**config.mk**
```make
export PLATFORM = ihp-sg13g2
export DESIGN_NAME = ts_event_scheduler_flat
export DESIGN_NICKNAME = d
export VERILOG_FILES = /design/src/rtl/ts_event_scheduler_pkg.sv /design/src/rtl/ts_event_scheduler_if.sv /design/src/rtl/ts_event_scheduler_rr_arbiter.sv /design/src/rtl/ts_event_scheduler.sv /design/src/flat_wrapper.sv
export SDC_FILE = /design/constraint.sdc
export NUM_CORES = 1
export LEC_CHECK = 0
export BUFFER_PORTS_ARGS = -buffer_cell sg13g2_buf_2
export CORE_ASPECT_RATIO = 0.75
export CORE_MARGIN = 30
export CORE_UTILIZATION = 25
export DETAILED_ROUTE_END_ITERATION = 8
export GPL_TIMING_DRIVEN = 1
export PLACE_DENSITY = 0.42
export SLEW_MARGIN = 20
export SYNTH_ARGS = -nofsm -noshare
export SYNTH_HDL_FRONTEND = slang
export SYNTH_HIERARCHICAL = 1
export SYNTH_SLANG_ARGS = --single-unit
```
**constraint.sdc**
```tcl
create_clock -name clk -period 2.65 [get_ports clk]
set_clock_uncertainty 0.1 [all_clocks]
set_input_delay 0.53 -clock clk [delete_from_list [all_inputs] [get_ports clk]]
set_output_delay 0.53 -clock clk [all_outputs]
set_load 0.02 [all_outputs]
```
**src/rtl/ts_event_scheduler_pkg.sv**
```systemverilog
`default_nettype none
// ============================================================================
// Module      : ts_pkg
// Description : Shared constants and FSM state encodings for the event
//               timestamper front-end scheduler.
// Revision    : 1.0 - initial release
// ============================================================================
package ts_pkg;

    localparam int TS_ID_W  = 4;
    localparam int TS_N_REQ = 4;

    typedef enum logic [0:0] {
        S_IDLE  = 1'b0,
        S_ISSUE = 1'b1
    } start_state_t;

    typedef enum logic [0:0] {
        E_IDLE  = 1'b0,
        E_ISSUE = 1'b1
    } end_state_t;

endpackage
`default_nettype wire

```
**src/rtl/ts_event_scheduler_if.sv**
```systemverilog
`default_nettype none
// ============================================================================
// Module      : ts_event_scheduler_if
// Description : Scheduler <-> timestamper link: start/end request channels
//               and the returning record channel.
// Revision    : 1.0 - initial release
// ============================================================================
interface ts_event_scheduler_if
    import ts_pkg::*;
#(
    parameter int ID_W = TS_ID_W
) ();

    logic            ts_start_valid;
    logic            ts_start_ready;
    logic [ID_W-1:0] ts_start_id;
    logic            ts_end_valid;
    logic            ts_end_ready;
    logic [ID_W-1:0] ts_end_id;
    logic            ts_out_valid;
    logic [ID_W-1:0] ts_out_id;

    // Scheduler side
    modport master (
        output ts_start_valid, ts_start_id,
        input  ts_start_ready,
        output ts_end_valid, ts_end_id,
        input  ts_end_ready,
        input  ts_out_valid, ts_out_id
    );

    // Timestamper side
    modport slave (
        input  ts_start_valid, ts_start_id,
        output ts_start_ready,
        input  ts_end_valid, ts_end_id,
        output ts_end_ready,
        output ts_out_valid, ts_out_id
    );

endinterface
`default_nettype wire

```
**src/rtl/ts_event_scheduler_rr_arbiter.sv**
```systemverilog
`default_nettype none
// ============================================================================
// Module      : rr_arbiter
// Description : Combinational round-robin arbiter; the first requester at or
//               after the pointer wins.
// Revision    : 1.0 - initial release
// ============================================================================
module rr_arbiter #(
    parameter int N  = 4,
    parameter int IW = (N > 1) ? $clog2(N) : 1
) (
    input  logic [N-1:0]  req,
    input  logic [IW-1:0] ptr,
    output logic [N-1:0]  gnt,
    output logic [IW-1:0] gnt_idx,
    output logic          gnt_vld
);

    logic [IW-1:0] w_pos;

    // Scan from the pointer around the ring and keep the first hit
    always_comb begin
        gnt     = '0;
        gnt_idx = '0;
        gnt_vld = 1'b0;
        w_pos   = '0;
        for (int k = 0; k < N; k++) begin
            w_pos = IW'((int'(ptr) + k) % N);
            if (!gnt_vld && req[w_pos]) begin
                gnt_vld    = 1'b1;
                gnt[w_pos] = 1'b1;
                gnt_idx    = w_pos;
            end
        end
    end

endmodule
`default_nettype wire

```
**src/rtl/ts_event_scheduler.sv**
```systemverilog
`default_nettype none
// ============================================================================
// Module      : ts_event_scheduler
// Description : Shares the timestamper start/end ports among N_REQ
//               requesters, allocates event IDs, checks end ownership and
//               routes returned records to their owners.
// Revision    : 1.0 - initial release
// ============================================================================
module ts_event_scheduler
    import ts_pkg::*;
#(
    parameter int N_REQ = TS_N_REQ,
    parameter int ID_W  = TS_ID_W
) (
    input  logic                  clk,
    input  logic                  rst,
    input  logic [N_REQ-1:0]      start_req,
    output logic [N_REQ-1:0]      start_gnt,
    output logic [ID_W-1:0]       start_gnt_id,
    input  logic [N_REQ-1:0]      end_req,
    input  logic [N_REQ*ID_W-1:0] end_req_id,
    output logic [N_REQ-1:0]      end_gnt,
    output logic [N_REQ-1:0]      end_err,
    ts_event_scheduler_if.master  ts,
    output logic [N_REQ-1:0]      rec_owner,
    output logic [ID_W:0]         inflight_cnt,
    output logic                  ids_full
);

    localparam int NUM_ID = 2 ** ID_W;
    localparam int RW     = $clog2(N_REQ);

    logic [NUM_ID-1:0] r_busy, w_busy_nxt;
    logic [RW-1:0]     r_owner [NUM_ID];
    logic [ID_W:0]     r_inflight;
    logic              r_ids_full;
    logic [ID_W-1:0]   w_free_id;

    start_state_t      r_s_state, w_s_state_nxt;
    logic [RW-1:0]     r_s_ptr, r_s_win;
    logic [N_REQ-1:0]  r_s_gnt_oh;
    logic [ID_W-1:0]   r_s_id;
    logic [N_REQ-1:0]  w_s_arb_gnt;
    logic [RW-1:0]     w_s_arb_idx;
    logic              w_s_arb_vld, w_s_load, w_s_hs;

    end_state_t        r_e_state, w_e_state_nxt;
    logic [RW-1:0]     r_e_ptr, r_e_win;
    logic [N_REQ-1:0]  r_e_gnt_oh, r_end_err;
    logic [ID_W-1:0]   r_e_id, w_e_req_id;
    logic [N_REQ-1:0]  w_e_arb_gnt;
    logic [RW-1:0]     w_e_arb_idx;
    logic              w_e_arb_vld, w_e_load, w_e_hs, w_e_reject, w_e_owned;
    logic [ID_W-1:0]   w_end_ids [N_REQ];

    function automatic logic [RW-1:0] f_ptr_next(input logic [RW-1:0] idx);
        return (idx == RW'(N_REQ - 1)) ? '0 : idx + 1'b1;
    endfunction

    generate
        for (genvar gi = 0; gi < N_REQ; gi++) begin : g_end_ids
            assign w_end_ids[gi] = end_req_id[gi*ID_W +: ID_W];
        end
    endgenerate

    rr_arbiter #(.N(N_REQ), .IW(RW)) u_start_arb (
        .req(start_req), .ptr(r_s_ptr),
        .gnt(w_s_arb_gnt), .gnt_idx(w_s_arb_idx), .gnt_vld(w_s_arb_vld)
    );

    rr_arbiter #(.N(N_REQ), .IW(RW)) u_end_arb (
        .req(end_req), .ptr(r_e_ptr),
        .gnt(w_e_arb_gnt), .gnt_idx(w_e_arb_idx), .gnt_vld(w_e_arb_vld)
    );

    // Lowest-index free ID (priority encoder over ~busy)
    always_comb begin
        w_free_id = '0;
        for (int i = NUM_ID - 1; i >= 0; i--) begin
            if (!r_busy[i]) w_free_id = ID_W'(i);
        end
    end

    // Start FSM: allocate in idle, hold the request until the handshake
    always_comb begin
        w_s_state_nxt     = r_s_state;
        w_s_load          = 1'b0;
        w_s_hs            = 1'b0;
        ts.ts_start_valid = 1'b0;
        start_gnt         = '0;
        case (r_s_state)
            S_IDLE: begin
                if (w_s_arb_vld && !r_ids_full) begin
                    w_s_load      = 1'b1;
                    w_s_state_nxt = S_ISSUE;
                end
            end
            S_ISSUE: begin
                ts.ts_start_valid = 1'b1;
                if (ts.ts_start_ready) begin
                    w_s_hs        = 1'b1;
                    start_gnt     = r_s_gnt_oh;
                    w_s_state_nxt = S_IDLE;
                end
            end
            default: w_s_state_nxt = S_IDLE;
        endcase
    end

    assign ts.ts_start_id = r_s_id;
    assign start_gnt_id   = r_s_id;

    // Start FSM state, winner/ID latch and pointer
    always_ff @(posedge clk or posedge rst) begin
        if (rst) begin
            r_s_state  <= S_IDLE;
            r_s_ptr    <= '0;
            r_s_win    <= '0;
            r_s_gnt_oh <= '0;
            r_s_id     <= '0;
        end else begin
            r_s_state <= w_s_state_nxt;
            if (w_s_load) begin
                r_s_win    <= w_s_arb_idx;
                r_s_gnt_oh <= w_s_arb_gnt;
                r_s_id     <= w_free_id;
            end
            if (w_s_hs) r_s_ptr <= f_ptr_next(r_s_win);
        end
    end

    // An end is only forwarded for an allocated ID owned by the requester
    assign w_e_req_id = w_end_ids[w_e_arb_idx];
    assign w_e_owned  = r_busy[w_e_req_id] && (r_owner[w_e_req_id] == w_e_arb_idx);

    // End FSM; the cycle an error pulse is visible is skipped so the
    // rejected requester has time to drop its request
    always_comb begin
        w_e_state_nxt   = r_e_state;
        w_e_load        = 1'b0;
        w_e_hs          = 1'b0;
        w_e_reject      = 1'b0;
        ts.ts_end_valid = 1'b0;
        end_gnt         = '0;
        case (r_e_state)
            E_IDLE: begin
                if (w_e_arb_vld && (r_end_err == '0)) begin
                    if (w_e_owned) begin
                        w_e_load      = 1'b1;
                        w_e_state_nxt = E_ISSUE;
                    end else begin
                        w_e_reject = 1'b1;
                    end
                end
            end
            E_ISSUE: begin
                ts.ts_end_valid = 1'b1;
                if (ts.ts_end_ready) begin
                    w_e_hs        = 1'b1;
                    end_gnt       = r_e_gnt_oh;
                    w_e_state_nxt = E_IDLE;
                end
            end
            default: w_e_state_nxt = E_IDLE;
        endcase
    end

    assign ts.ts_end_id = r_e_id;
    assign end_err      = r_end_err;

    // End FSM state, winner/ID latch, pointer and registered error pulse
    always_ff @(posedge clk or posedge rst) begin
        if (rst) begin
            r_e_state  <= E_IDLE;
            r_e_ptr    <= '0;
            r_e_win    <= '0;
            r_e_gnt_oh <= '0;
            r_e_id     <= '0;
            r_end_err  <= '0;
        end else begin
            r_e_state <= w_e_state_nxt;
            r_end_err <= w_e_reject ? w_e_arb_gnt : '0;
            if (w_e_load) begin
                r_e_win    <= w_e_arb_idx;
                r_e_gnt_oh <= w_e_arb_gnt;
                r_e_id     <= w_e_req_id;
            end
            if (w_e_reject) r_e_ptr <= f_ptr_next(w_e_arb_idx);
            else if (w_e_hs) r_e_ptr <= f_ptr_next(r_e_win);
        end
    end

    // Next bitmap: set on start handshake, clear on record return
    always_comb begin
        w_busy_nxt = r_busy;
        if (w_s_hs) w_busy_nxt[r_s_id] = 1'b1;
        if (ts.ts_out_valid) w_busy_nxt[ts.ts_out_id] = 1'b0;
    end

    // Allocation bitmap, owner table, in-flight counter and full flag
    always_ff @(posedge clk or posedge rst) begin
        if (rst) begin
            r_busy     <= '0;
            r_inflight <= '0;
            r_ids_full <= 1'b0;
            for (int i = 0; i < NUM_ID; i++) r_owner[i] <= '0;
        end else begin
            r_busy     <= w_busy_nxt;
            r_ids_full <= &w_busy_nxt;
            if (w_s_hs) r_owner[r_s_id] <= r_s_win;
            case ({w_s_hs, ts.ts_out_valid})
                2'b10:   r_inflight <= r_inflight + 1'b1;
                2'b01:   r_inflight <= r_inflight - 1'b1;
                default: r_inflight <= r_inflight;
            endcase
        end
    end

    // Owner lookup for the returning record
    always_comb begin
        rec_owner = '0;
        if (ts.ts_out_valid) rec_owner[r_owner[ts.ts_out_id]] = 1'b1;
    end

    assign inflight_cnt = r_inflight;
    assign ids_full     = r_ids_full;

    a_no_hs_release_same_id: assert property (@(posedge clk) disable iff (rst)
        !(w_s_hs && ts.ts_out_valid && (ts.ts_out_id == r_s_id)));

endmodule
`default_nettype wire

```
**src/flat_wrapper.sv**
```systemverilog
// flat-port wrapper written by rule: the top's interface ports become plain ports
module ts_event_scheduler_flat import ts_pkg::*;
#(
    parameter int N_REQ = TS_N_REQ,
    parameter int ID_W  = TS_ID_W
)
  (clk, rst, start_req, start_gnt, start_gnt_id, end_req, end_req_id, end_gnt, end_err, rec_owner, inflight_cnt, ids_full, ts_ts_start_valid, ts_ts_start_id, ts_ts_start_ready, ts_ts_end_valid, ts_ts_end_id, ts_ts_end_ready, ts_ts_out_valid, ts_ts_out_id);
  ts_event_scheduler_if #(.ID_W(ID_W)) ts_i ();
  input  logic clk;
  input  logic rst;
  input  logic [N_REQ-1:0] start_req;
  output logic [N_REQ-1:0] start_gnt;
  output logic [ID_W-1:0] start_gnt_id;
  input  logic [N_REQ-1:0] end_req;
  input  logic [N_REQ*ID_W-1:0] end_req_id;
  output logic [N_REQ-1:0] end_gnt;
  output logic [N_REQ-1:0] end_err;
  output logic [N_REQ-1:0] rec_owner;
  output logic [ID_W:0] inflight_cnt;
  output logic ids_full;
  output wire logic [$bits(ts_i.ts_start_valid)-1:0] ts_ts_start_valid;
  output wire logic [$bits(ts_i.ts_start_id)-1:0] ts_ts_start_id;
  input wire logic [$bits(ts_i.ts_start_ready)-1:0] ts_ts_start_ready;
  output wire logic [$bits(ts_i.ts_end_valid)-1:0] ts_ts_end_valid;
  output wire logic [$bits(ts_i.ts_end_id)-1:0] ts_ts_end_id;
  input wire logic [$bits(ts_i.ts_end_ready)-1:0] ts_ts_end_ready;
  input wire logic [$bits(ts_i.ts_out_valid)-1:0] ts_ts_out_valid;
  input wire logic [$bits(ts_i.ts_out_id)-1:0] ts_ts_out_id;
  assign ts_ts_start_valid = ts_i.ts_start_valid;
  assign ts_ts_start_id = ts_i.ts_start_id;
  assign ts_i.ts_start_ready = ts_ts_start_ready;
  assign ts_ts_end_valid = ts_i.ts_end_valid;
  assign ts_ts_end_id = ts_i.ts_end_id;
  assign ts_i.ts_end_ready = ts_ts_end_ready;
  assign ts_i.ts_out_valid = ts_ts_out_valid;
  assign ts_i.ts_out_id = ts_ts_out_id;
  ts_event_scheduler #(.N_REQ(N_REQ), .ID_W(ID_W)) u_core (.clk(clk), .rst(rst), .start_req(start_req), .start_gnt(start_gnt), .start_gnt_id(start_gnt_id), .end_req(end_req), .end_req_id(end_req_id), .end_gnt(end_gnt), .end_err(end_err), .ts(ts_i), .rec_owner(rec_owner), .inflight_cnt(inflight_cnt), .ids_full(ids_full));
endmodule
```
==> results of run 1 <==
[sequential cells by signal (all words and copies together), names as in the netlist, 2 cells and up]
signal,count
u_core/r_s_win,2
u_core/r_s_ptr,2
u_core/ts.ts_end_id,4
u_core/inflight_cnt,5
u_core/r_e_gnt_oh,4
u_core/r_busy,16
u_core/r_e_ptr,2
u_core/end_err,4
u_core/r_owner,32
u_core/start_gnt_id,4
u_core/r_s_gnt_oh,4
u_core/r_e_win,2
[metrics by stage]
step           hold WS (ns)  cells  utilization, %  power [mW]  setup TNS, ns
4_1_cts              0.1771    556           30.04       5.458              0
5_1_grt              0.1914    556           30.04       5.667              0
3_5_place_dp         0.1721    527           27.65       4.103        -0.6574
6_report             0.1726    556           30.04       5.400              0
2_1_floorplan        0.1819    434               -       3.665              0
3_3_place_gp         0.1694    527           27.65       4.095        -0.5041
[path summary, 6_finish.rpt]
path                                        start                endpoint  slack [ns]
max reg2reg                     u_core/r_e_ptr[1]       u_core/end_err[0]        0.20
max                             u_core/r_e_ptr[1]       u_core/end_err[0]        0.20
max in group asynchronous                     rst       u_core/end_err[1]        1.29
min reg2reg                u_core/inflight_cnt[4]  u_core/inflight_cnt[4]        0.17
min in group asynchronous                     rst      u_core/r_owner[25]        0.56
min                        u_core/inflight_cnt[4]  u_core/inflight_cnt[4]        0.17
[where the power goes]
part           switching (mW)  internal [mW]  total (mW)
clock                   0.421          0.916        1.34
sequential              0.227           2.25        2.48
combinational           0.714          0.871        1.58
[metal layers]
metal   share of wire (%)  up-vias
Metal1                  -     1881
Metal2                 44     1673
Metal3                 55       44
Metal4               0.89        2
Metal5              0.040        -
[final cells by class]
type                    instances  area (um2)  area share [%]
clock inverters                12       65.32          0.6383
multi-input cells             294        4059           39.66
repair buffers                120        1085           10.60
inverters                      29       159.7           1.560
clock buffers                  17       749.3           7.323
flip-flops and latches         84        4115           40.21
[cell usage after synthesis (all sizes together)]
library cell	count
buf	27
o21ai	18
dfrbpq	84
xor2	2
nand3b	2
a21o	6
a22oi	3
nor4	6
a221oi	4
and4	1
nand2	19
xnor2	9
a21oi	33
mux2	55
and3	5
nand4	7
and2	19
mux4	28
nand2b	15
or2	5
nand3	10
nor2b	6
nor2	34
nor3	7
inv	29
[cells in the final DEF (no fill, tap or decap), drive strengths merged]
master,instances
a221oi,4
a21o,6
nand3,10
dfrbpq,84
nor3,7
xor2,2
nor4,6
a22oi,3
or2,5
a21oi,33
nand4,7
nand2,19
mux4,28
and4,1
nor2,34
mux2,55
o21ai,18
nor2b,6
xnor2,9
nand2b,15
and2,19
nand3b,2
and3,5
inv,41
buf,137
[cell families after synthesis]
group | after synthesis | synth area share (%)
xor gates and xnor gates | 11 | 1.842
buffers and inverters | 56 | 5.714
and+or+nand+nor | 136 | 13.83
AOI/OAI and AO/OA | 64 | 7.261
DFF | 84 | 47.47
muxes | 83 | 23.88
==> summary.md, run 1 <==
| Metric | Value |
|---|---|
| Overall via count from detail_route | between 3000 and 4000 |
| Via count of the first global-routing pass | 3926 |
| Worst hold path depth | 1 |
| Total core area | 0.03406 mm2 |
| Mapped Cells | ~430 |
| Number of antenna violations at the first check in global routing | 0 |
| Crit path DAT | roughly 2.5 ns |
| Synth unique cells | 32 |
| Library cell with the largest summed area after synthesis | sg13g2_dfrbpq_1 |
| Number of gates resized after cts | 0 |
| Length in cells of the worst reg-to-reg path | 15 |
| Total of hold buffers inserted after clock tree synthesis | 0 |
| Area of the mapped netlist | 0.008669 mm2 |
| Post-route cell area | between 0.01 and 0.015 mm2 |
| Worst-Margin Slew | a little over 0.4 ns |
| Max-slew headroom | 83.77% |
| Area share of the largest cell type after synthesis | 47.47% |
| Total count of hold-check failures in the final report | 0 |
| Static leakage power | 1546 nW |
| First-pass GRT wire length | 29.56 mm |
| Global routing usage on Metal3 | roughly 8.6% |
| Post-detail-place hpwl | 16.35 mm |
| Data required time of the worst path | 2.73 ns |
| Number of buffer cells added on primary ports | 68 |
| Fin crit share | 92.30% |
| Clock latency reported for the late side of the worst-skew pair | 0.29 ns |
| CTS Root Cell | sg13g2_buf_8 |
| Combined global-route utilization of all metal layers | 4.362% |
| Syn-to-layout area delta | 18.04% |
| Num CTS Buffers | 17 |
| Number of stages on the worst setup path | 15 |
| Worst path slowest cell | sg13g2_dfrbpq_1 |
| Width of the die | around 280 um |
| # DRC | 0 |
| Die Height | 221.3 um |
| Layout net count | 579 |
| Net count of the mapped netlist | 467 |
| Proportion of layout cells with a drive suffix above 1 | about 19% |
| Count of antenna diodes in the layout | 0 |
| Warning count from the yosys run | 6 |
| Metal2 routed wirelength after detailed routing | 8.774 mm |
| Number of buffers and inverters on the critical path | 6 |
| Worst IR Drop VDD | roughly 6.7 mV |
| Number of rows in the core area | 42 |
| Result of the run | finished with violations |
| Worst-path fanout max | 8 |
| Global-route Metal4 utilization | 0% |
| Initial core utilization | 25.45% |
| Number of top-level design ports | slightly below 70 |
| Area post-placement | 0.009419 mm2 |
| Sinks on Clock Net | between 80 and 90 |
| Clock Path Buffers | 2 |
| Setup repair after global routing missed its margin | false |
| Max-capacitance violation count | 0 |
| Highest clock rate | 408.8 MHz |
| Number of endpoints failing setup at the final stage | 0 |
| Detailed-routed wire length on Metal4 | 177 um |
| Metal2 demand-to-capacity share in global routing | between 8 and 9% |
| Number of tap instances | 0 |
| Type of the worst setup path | reg2reg |
| Wire length on Metal3 | 10.87 mm |
| Number of max-fanout violations in the final report | 1 |
| Fill count | 2249 |
| Sequential element share of the synthesized area | 47.47% |
| Final Max Slew Viols | 0 |
| Number of buffers inserted by post-CTS setup repair | 0 |
| Post-Syn Area per Cell | 19.98 um2 |
| Leading cell types by total area after synthesis | sg13g2_dfrbpq_1 47%, sg13g2_mux4_1 12%, sg13g2_mux2_1 11%, sg13g2_a21oi_1 3.5%, sg13g2_nor2_1 2.8% |
| Worst path setup slack after routing | between 0.2 and 0.25 ns |
| Worst Hold Class | reg2reg |
| Total wire length after detailed routing | 19.83 mm |
| Number of DRC violations after detailed-routing iteration 0 | about 120 |
| Number of optimization iterations in the first detailed-route pass | 4 |
| Sum of overflow across all layers after global routing | 0 |
| Element type at the critical path start | flop |
| Weighted congestion at the end of routability-driven global placement | ~0.54 |
| Level count of the clock H-tree | 4 |
| Power per cell area | 527.7 mW/mm2 |
| Number of synthesized register bits | 84 |
| Residual antenna-violating net count after detailed routing | 0 |
| Clock tree from TritonCTS | built |
| Critical path's top delay family | buffers and inverters |
| Critical Path Sink Type | flop |
| Clock transition at the registers of the reported paths | 0.03 ns |
| Total die area | between 0.06 and 0.07 mm2 |
| Post-route minimum period | approximately 2.4 ns |
| Via density per instance | 6.475 |
| Drt wl/cell | 35.66 um |
| Critical path cell sequence | buf_1 -> a21oi_1 -> o21ai_1 -> a22oi_1 -> buf_8 -> buf_1 -> mux4_1 -> buf_1 -> mux4_1 -> mux4_1 -> nand3_1 -> buf_1 -> nor2b_2 -> buf_2 -> and2_1 |
| Worst setup timing slack at the placement stage | -0.06104 ns |
| Most repeated library cell on the critical path | sg13g2_buf_1 |
| Largest net degree at the start of global routing | 17 |
| Violations in the final reports | fanout limit |
| Delay of the slowest cell on the worst path | 0.26 ns |
| Global routing's busiest layer | Metal2 |
Note: power is estimated with default switching activity, not from simulation.
==> run 2, diff against run 1 <==
Settings changed: SYNTH_HIERARCHICAL 1 to default.
==> summary.md, run 2 <==
| Metric | Value |
|---|---|
| Setup crit end | u_core.ts.ts_end_id[0] |
| Num CTS Buffers | 17 (unchanged) |
| Largest reg by FF count | u_core.r_owner |
| Post-detail-place hpwl | 16.39 mm (+0.22%) |
| Sequential element share of the synthesized area | 47.68% (+0.21 points) |
| Detailed-routed wire length on Metal4 | 375 um (+110%) |
| Startpoint of the most critical setup path | end_req[2] |
| Wire length on Metal3 | 9.054 mm (-17%) |
| Drt wl/cell | 34.78 um (-2.5%) |
| Number of gates resized after cts | 0 (unchanged) |
| Setup repair after global routing missed its margin | false |
| Launch point of the worst reg-to-reg path | u_core.r_e_ptr[0] |
| Clock tree from TritonCTS | built |
| Worst path setup slack after routing | 0.2095 ns (+0.005396 ns) |
| Combined global-route utilization of all metal layers | 4.389% (+0.026 points) |
| Worst-path fanout max | 5 (-3) |
| Number of max-fanout violations in the final report | 1 (unchanged) |
| Post-route insts no fill | 580 (+4.3%) |
| Total die area | 0.06065 mm2 (-0.33%) |
| Total count of hold-check failures in the final report | 0 (unchanged) |
| Number of rows in the core area | 42 (unchanged) |
| Fin crit share | 92.10% (-0.20 points) |
| Number of buffer cells added on primary ports | 68 (unchanged) |
| Via density per instance | 6.545 (+1.1%) |
| Clock latency reported for the late side of the worst-skew pair | 0.29 ns (about the same) |
| Post-route minimum period | 2.441 ns (-0.005396 ns) |
| Proportion of layout cells with a drive suffix above 1 | 16.90% (-1.6 points) |
| Number of top-level design ports | 69 (unchanged) |
| Fill count | 2245 (-0.18%) |
| Leading cell types by total area after synthesis | sg13g2_dfrbpq_1 48%, sg13g2_mux2_1 14%, sg13g2_mux4_1 9.3%, sg13g2_nor2_1 3.7%, sg13g2_a21oi_1 3.2% |
| Final Max Slew Viols | 0 (unchanged) |
| Data required time of the worst path | 2.73 ns (about the same) |
| Worst IR Drop VDD | 12.99 mV (+94%) |
| Via count of the first global-routing pass | 4009 (+2.1%) |
| Die Height | 220.9 um (-0.16%) |
| CTS Root Cell | sg13g2_buf_8 |
| Power per cell area | 536.9 mW/mm2 (+1.8%) |
| Most repeated cell in the gate-level netlist after synthesis | sg13g2_dfrbpq_1 |
| Level count of the clock H-tree | 4 (unchanged) |
| Overall via count from detail_route | 3796 (+5.4%) |
| Area share of the largest cell type after synthesis | 47.68% (+0.21 points) |
| Element type at the critical path start | input pin |
| Width of the die | 274.6 um (-0.17%) |
| Net count of the mapped netlist | 487 (+4.3%) |
| Number of DRC violations after detailed-routing iteration 0 | 208 (+70%) |
| Number of tap instances | 0 (unchanged) |
| Worst min-delay path startpoint | u_core.r_s_gnt_oh[0] |
| Commonest cells after routing, fill and taps aside | 84 x sg13g2_dfrbpq_1, 74 x sg13g2_buf_2, 68 x sg13g2_mux2_1 |
| Number of optimization iterations in the first detailed-route pass | 5 (+1) |
| Layout net count | 603 (+4.1%) |
| Number of endpoints failing setup at the final stage | 0 (unchanged) |
| Area occupied by multi-input gates | 0.004097 mm2 (+0.94%) |
| Area of the mapped netlist | 0.008631 mm2 (-0.44%) |
| Library cell with the largest summed area after synthesis | sg13g2_dfrbpq_1 |
| Most instantiated cells after synthesis | 84 x sg13g2_dfrbpq_1, 68 x sg13g2_mux2_1, 44 x sg13g2_nor2_1 |
| Synth unique cells | 30 (-6.3%) |
| Largest net degree at the start of global routing | 17 (unchanged) |
| Slack of the worst reg-to-reg path | 0.23 ns (+0.03 ns) |
| Static leakage power | 1537 nW (-0.63%) |
| Leading cell type in the layout, fill and taps excluded | sg13g2_dfrbpq_1 |
| Highest clock rate | 409.7 MHz (+0.22%) |
| Crit path DAT | 2.52 ns (about the same) |
| Weighted congestion at the end of routability-driven global placement | 0.4722 (-13%) |
| Critical Path Sink Type | flop |
| Post-route cell area | 0.01029 mm2 (+0.57%) |
| Total of hold buffers inserted after clock tree synthesis | 0 (unchanged) |
| Number of cells after detailed placement | 551 (+4.6%) |
| Final Util | 30.28% (+0.24 points) |
| Warning count from the yosys run | 1 (-5) |
| Result of the run | finished with violations |
| # DRC | 0 (unchanged) |
| Area post-placement | 0.009477 mm2 (+0.62%) |
| Syn-to-layout area delta | 19.24% |
| Number of buffers inserted by post-CTS setup repair | 0 (unchanged) |
| Type of the worst setup path | in2reg |
| Sinks on Clock Net | 84 (unchanged) |
| Mapped Cells | 454 (+4.6%) |
| Post-Syn Area per Cell | 19.01 um2 (-4.8%) |
| Metal2 routed wirelength after detailed routing | 10.70 mm (+22%) |
| Length in cells of the worst reg-to-reg path | 13 (-2) |
| Worst setup timing slack at the placement stage | -0.09206 ns (-0.03102 ns) |
| Max-slew headroom | 87.07% (+3.3 points) |
| Violations in the final reports | fanout limit |
| Setup total negative slack | 0 ns (unchanged) |
| Total wire length after detailed routing | 20.17 mm (+1.8%) |
| Count of antenna diodes in the layout | 0 (unchanged) |
| Worst hold-check slack | 0.1835 ns (+0.01089 ns) |
| Power, Total | 5.526 mW (+2.3%) |
| Prevailing post-synth register cell | sg13g2_dfrbpq_1 |
| Sum of overflow across all layers after global routing | 0 (unchanged) |
| Clock transition at the registers of the reported paths | 0.03 ns (about the same) |
| Residual antenna-violating net count after detailed routing | 0 (unchanged) |
| First-pass GRT wire length | 29.66 mm (+0.37%) |
| Worst-Margin Slew | 0.3242 ns (-0.08267 ns) |
| Largest register FFs | 32 (unchanged) |
| Number of antenna violations at the first check in global routing | 0 (unchanged) |
| Initial core utilization | 25.40% (-0.055 points) |
| Total core area | 0.03399 mm2 (-0.22%) |
| Reg area | 0.004115 mm2 (unchanged) |
| Max-capacitance violation count | 0 (unchanged) |
| Number of synthesized register bits | 84 (unchanged) |
| Clock Path Buffers | 2 (unchanged) |
| Worst Hold Class | reg2reg |
| Reg-to-reg endpoint | u_core.ts.ts_end_id[0] |
## run 2: cells by family after synthesis
| kind of cell | after synthesis | synth area share [%] |
|---|---|---|
| compound gates | 72 | 8.197 |
| xor+xnor | 9 | 1.514 |
| buf+inv | 57 | 4.856 |
| flops | 84 | 47.68 |
| mux | 89 | 23.57 |
| simple gates | 143 | 14.19 |
## run 2: cell type report
class	instances	share of cell area [%]
Clock buffer	17	7.281
Clock inverter	12	0.6347
Inverter	28	1.499
Multi-Input combinational cell	313	39.81
Sequential cell	84	39.99
Timing Repair Buffer	126	10.79
## run 2: worst max-delay path: stages
cell and delay [ns]:
sg13g2_buf_2 0.07, sg13g2_nand2b_1 0.05, sg13g2_o21ai_1 0.05, sg13g2_a221oi_1 0.14, sg13g2_buf_2 0.12, sg13g2_mux4_1 0.29, sg13g2_buf_2 0.14, sg13g2_mux2_1 0.15
sg13g2_mux4_1 0.17, sg13g2_mux2_1 0.16, sg13g2_a221oi_1 0.22, sg13g2_nand3b_1 0.17, sg13g2_buf_4 0.13, sg13g2_mux2_1 0.13
## run 2: worst min path at each step
| stage | end | slack, ns | cells past startpoint |
|---|---|---|---|
| CTS | u_core.inflight_cnt[4] | 0.19 | 1 |
| global route | u_core.inflight_cnt[1] | 0.20 | 1 |
| detailed placement | u_core.inflight_cnt[4] | 0.18 | 1 |
| finish | u_core.r_s_gnt_oh[0] | 0.18 | 2 |
| global placement | u_core.r_s_gnt_oh[0] | 0.17 | 2 |
| floorplan | u_core.r_s_gnt_oh[0] | 0.16 | 2 |
## run 2: layer usage
metal	up-vias	share of wire, %	track usage (%)
Metal2	1777	53	10.62
Metal3	74	45	7.304
Metal5	-	0.21	0
Metal4	6	1.9	0
Metal1	1939	-	-
## run 2: where the power goes
| part | internal, mW | switching [mW] |
|---|---|---|
| registers | 2.29 | 0.243 |
| clock network | 0.917 | 0.436 |
| logic | 0.865 | 0.768 |
==> run 3, diff against run 2 <==
Settings changed: CORE_UTILIZATION 25 to 58, PLACE_DENSITY 0.42 to 0.83.
==> summary.md, run 3 (synthesized netlist as in run 2, its figures left out) <==
| Metric | Value |
|---|---|
| Number of endpoints failing setup at the final stage | 0 (unchanged) |
| Number of buffers inserted by post-CTS setup repair | 0 (unchanged) |
| Drt wl/cell | 33.56 um (-3.5%) |
| Static leakage power | 334.0 nW (-78%) |
| Clock tree from TritonCTS | built |
| Clock latency reported for the late side of the worst-skew pair | 0.29 ns (about the same) |
| Worst hold path depth | 1 (-1) |
| Critical Path Sink Type | flop |
| Sum of overflow across all layers after global routing | 0 (unchanged) |
| Critical path's top delay family | multiplexers |
| Total die area | 0.03327 mm2 (-45%) |
| Result of the run | finished with violations |
| Violations in the final reports | fanout limit |
| Width of the die | 200.9 um (-27%) |
| Switching pwr | 1.450 mW (+0.10%) |
| Via density per instance | 6.915 (+5.7%) |
| Combined global-route utilization of all metal layers | 7.664% (+3.3 points) |
| Final Max Slew Viols | 0 (unchanged) |
| Max-capacitance violation count | 0 (unchanged) |
| Power, Total | 5.510 mW (-0.27%) |
| Count of antenna diodes in the layout | 0 (unchanged) |
| Number of max-fanout violations in the final report | 1 (unchanged) |
| Proportion of power drawn by flip-flops and latches | 46.1% (+0.2 points) |
| Die Height | 165.6 um (-25%) |
| Number of optimization iterations in the first detailed-route pass | 4 (-1) |
| Cell internal pwr | 4.061 mW (-0.38%) |
| Worst path setup slack after routing | 0.1220 ns (-0.08748 ns) |
| Worst-Margin Slew | 0.4973 ns (+0.1731 ns) |
| Total of hold buffers inserted after clock tree synthesis | 0 (unchanged) |
| Level count of the clock H-tree | 4 (unchanged) |
| Overall via count from detail_route | 3969 (+4.6%) |
| Proportion of layout cells with a drive suffix above 1 | 16.72% (-0.17 points) |
| Number of buffers and inverters on the critical path | 3 (-1) |
| Critical path cell sequence | buf_2 -> nand2b_1 -> o21ai_1 -> a221oi_1 -> mux4_1 -> buf_2 -> mux2_1 -> mux4_1 -> mux2_1 -> a221oi_1 -> nand3b_1 -> buf_2 -> mux2_1 |
| Commonest cells after routing, fill and taps aside | 84 x sg13g2_dfrbpq_1, 75 x sg13g2_buf_2, 68 x sg13g2_mux2_1 |
| Largest net degree at the start of global routing | 17 (unchanged) |
| Clock transition at the registers of the reported paths | 0.03 ns (about the same) |
| Worst min-delay path startpoint | u_core.inflight_cnt[4] |
| Clock Path Buffers | 2 (unchanged) |
| Length in cells of the worst reg-to-reg path | 12 (-1) |
| Metal2 routed wirelength after detailed routing | 10.15 mm (-5.2%) |
| Sinks on Clock Net | 84 (unchanged) |
| Element type at the critical path start | input pin |
| Layout net count | 597 (-1.0%) |
| Worst-path fanout max | 5 (unchanged) |
| Fin crit share | 95.40% (+3.3 points) |
| Max-slew headroom | 80.16% (-6.9 points) |
| # DRC | 0 (unchanged) |
| Worst setup timing slack at the placement stage | -0.1109 ns (-0.01885 ns) |
| Number of rows in the core area | 27 (-36%) |
| Number of gates resized after cts | 0 (unchanged) |
| Worst Hold Class | reg2reg |
| Startpoint of the most critical setup path | end_req[2] |
| Switching fraction of total power | 26.31% (+0.099 points) |
| Worst hold-check slack | 0.1828 ns (-0.0007120 ns) |
| Via count of the first global-routing pass | 4004 (-0.12%) |
| Detailed-routed wire length on Metal4 | 824 um (+120%) |
| Initial core utilization | 60.34% (+35 points) |
| Launch point of the worst reg-to-reg path | u_core.r_e_ptr[0] |
| Total wire length after detailed routing | 19.27 mm (-4.5%) |
| Crit path DAT | 2.60 ns (+0.08 ns) |
| First-pass GRT wire length | 28.82 mm (-2.8%) |
| Delay of the slowest cell on the worst path | 0.34 ns (+0.05 ns) |
| Number of buffer cells added on primary ports | 68 (unchanged) |
| CTS Root Cell | sg13g2_buf_8 |
| Number of stages on the worst setup path | 13 (-1) |
| Post-route minimum period | 2.528 ns (+0.08748 ns) |
| Number of antenna violations at the first check in global routing | 0 (unchanged) |
| Number of DRC violations after detailed-routing iteration 0 | 287 (+38%) |
| Setup repair after global routing missed its margin | false |
| Total count of hold-check failures in the final report | 0 (unchanged) |
| Highest clock rate | 395.6 MHz (-3.5%) |
| Worst IR Drop VDD | 4.068 mV (-69%) |
| Residual antenna-violating net count after detailed routing | 0 (unchanged) |
| Post-route insts no fill | 574 (-1.0%) |
| Clk network pwr share | 24.2% (-0.3 points) |
| Power per cell area | 538.8 mW/mm2 (+0.35%) |
| Final Util | 71.50% (+41 points) |
| Logic pwr share | 29.7% (about the same) |
| Total core area | 0.01430 mm2 (-58%) |
| Type of the worst setup path | in2reg |
| Largest register FFs | 32 (unchanged) |
| Wire length on Metal3 | 8.234 mm (-9.1%) |
| Leading cell type in the layout, fill and taps excluded | sg13g2_dfrbpq_1 |
| Num CTS Buffers | 17 (unchanged) |
| Post-detail-place hpwl | 14.97 mm (-8.7%) |
| Number of top-level design ports | 69 (unchanged) |
| Weighted congestion at the end of routability-driven global placement | 0.5114 (+8.3%) |
| Worst path slowest cell | sg13g2_mux4_1 |
| Largest reg by FF count | u_core.r_owner |
| Syn-to-layout area delta | 18.50% |
| Data required time of the worst path | 2.72 ns (about the same) |
| Number of tap instances | 0 (unchanged) |
| Number of cells after detailed placement | 545 (-1.1%) |
-- run 3: final timing paths --
path,to,slack (ns)
worst min-delay path,u_core.inflight_cnt[4],0.18
worst max-delay path,u_core.ts.ts_end_id[1],0.12
min in group asynchronous,u_core.r_busy[7],0.48
worst max register to register,u_core.ts.ts_end_id[1],0.17
max in group asynchronous,u_core.r_owner[10],1.34
worst min register to register,u_core.inflight_cnt[4],0.18
-- run 3: metrics by stage --
step,setup TNS (ns),area [um2]
3_5_place_dp,-1.152,9413
6_report,0,10230
3_3_place_gp,-0.2391,9413
2_1_floorplan,0,8631
4_1_cts,0,10230
5_1_grt,0,10230
-- run 3: cell type report --
type | instances | area, um2
flip-flops and latches | 84 | 4115
multi-input cells | 313 | 4097
fillers | 603 | 4077
repair buffers | 120 | 1047
clock buffers | 17 | 749.3
inverters | 28 | 154.2
clock inverters | 12 | 65.32
-- run 3: metal layers --
| metal | part of all wire, % | vias up | GRT usage, % |
|---|---|---|---|
| Metal1 | - | 1920 | - |
| Metal2 | 53 | 1872 | 18.93 |
| Metal3 | 43 | 170 | 12.13 |
| Metal4 | 4.3 | 7 | 0.2192 |
| Metal5 | 0.31 | - | 0 |
-- run 3: power groups by stage --
| stage | logic, mW | registers [mW] | clock network (mW) |
|---|---|---|---|
| floorplan | 1.16 | 2.52 | 0 |
| global placement | 1.55 | 2.53 | 0 |
| detailed placement | 1.60 | 2.55 | 0 |
| CTS | 1.63 | 2.54 | 1.34 |
| global route | 1.75 | 2.57 | 1.39 |
| finish | 1.63 | 2.54 | 1.34 |
-- run 3: worst register-to-register path, delay by kind of cell, from the launching register on --
kind            cells  stage delay [ns]
mux                 5             0.96
compound gates      3             0.54
simple gates        2             0.27
buf+inv             2             0.27
flops               1             0.21
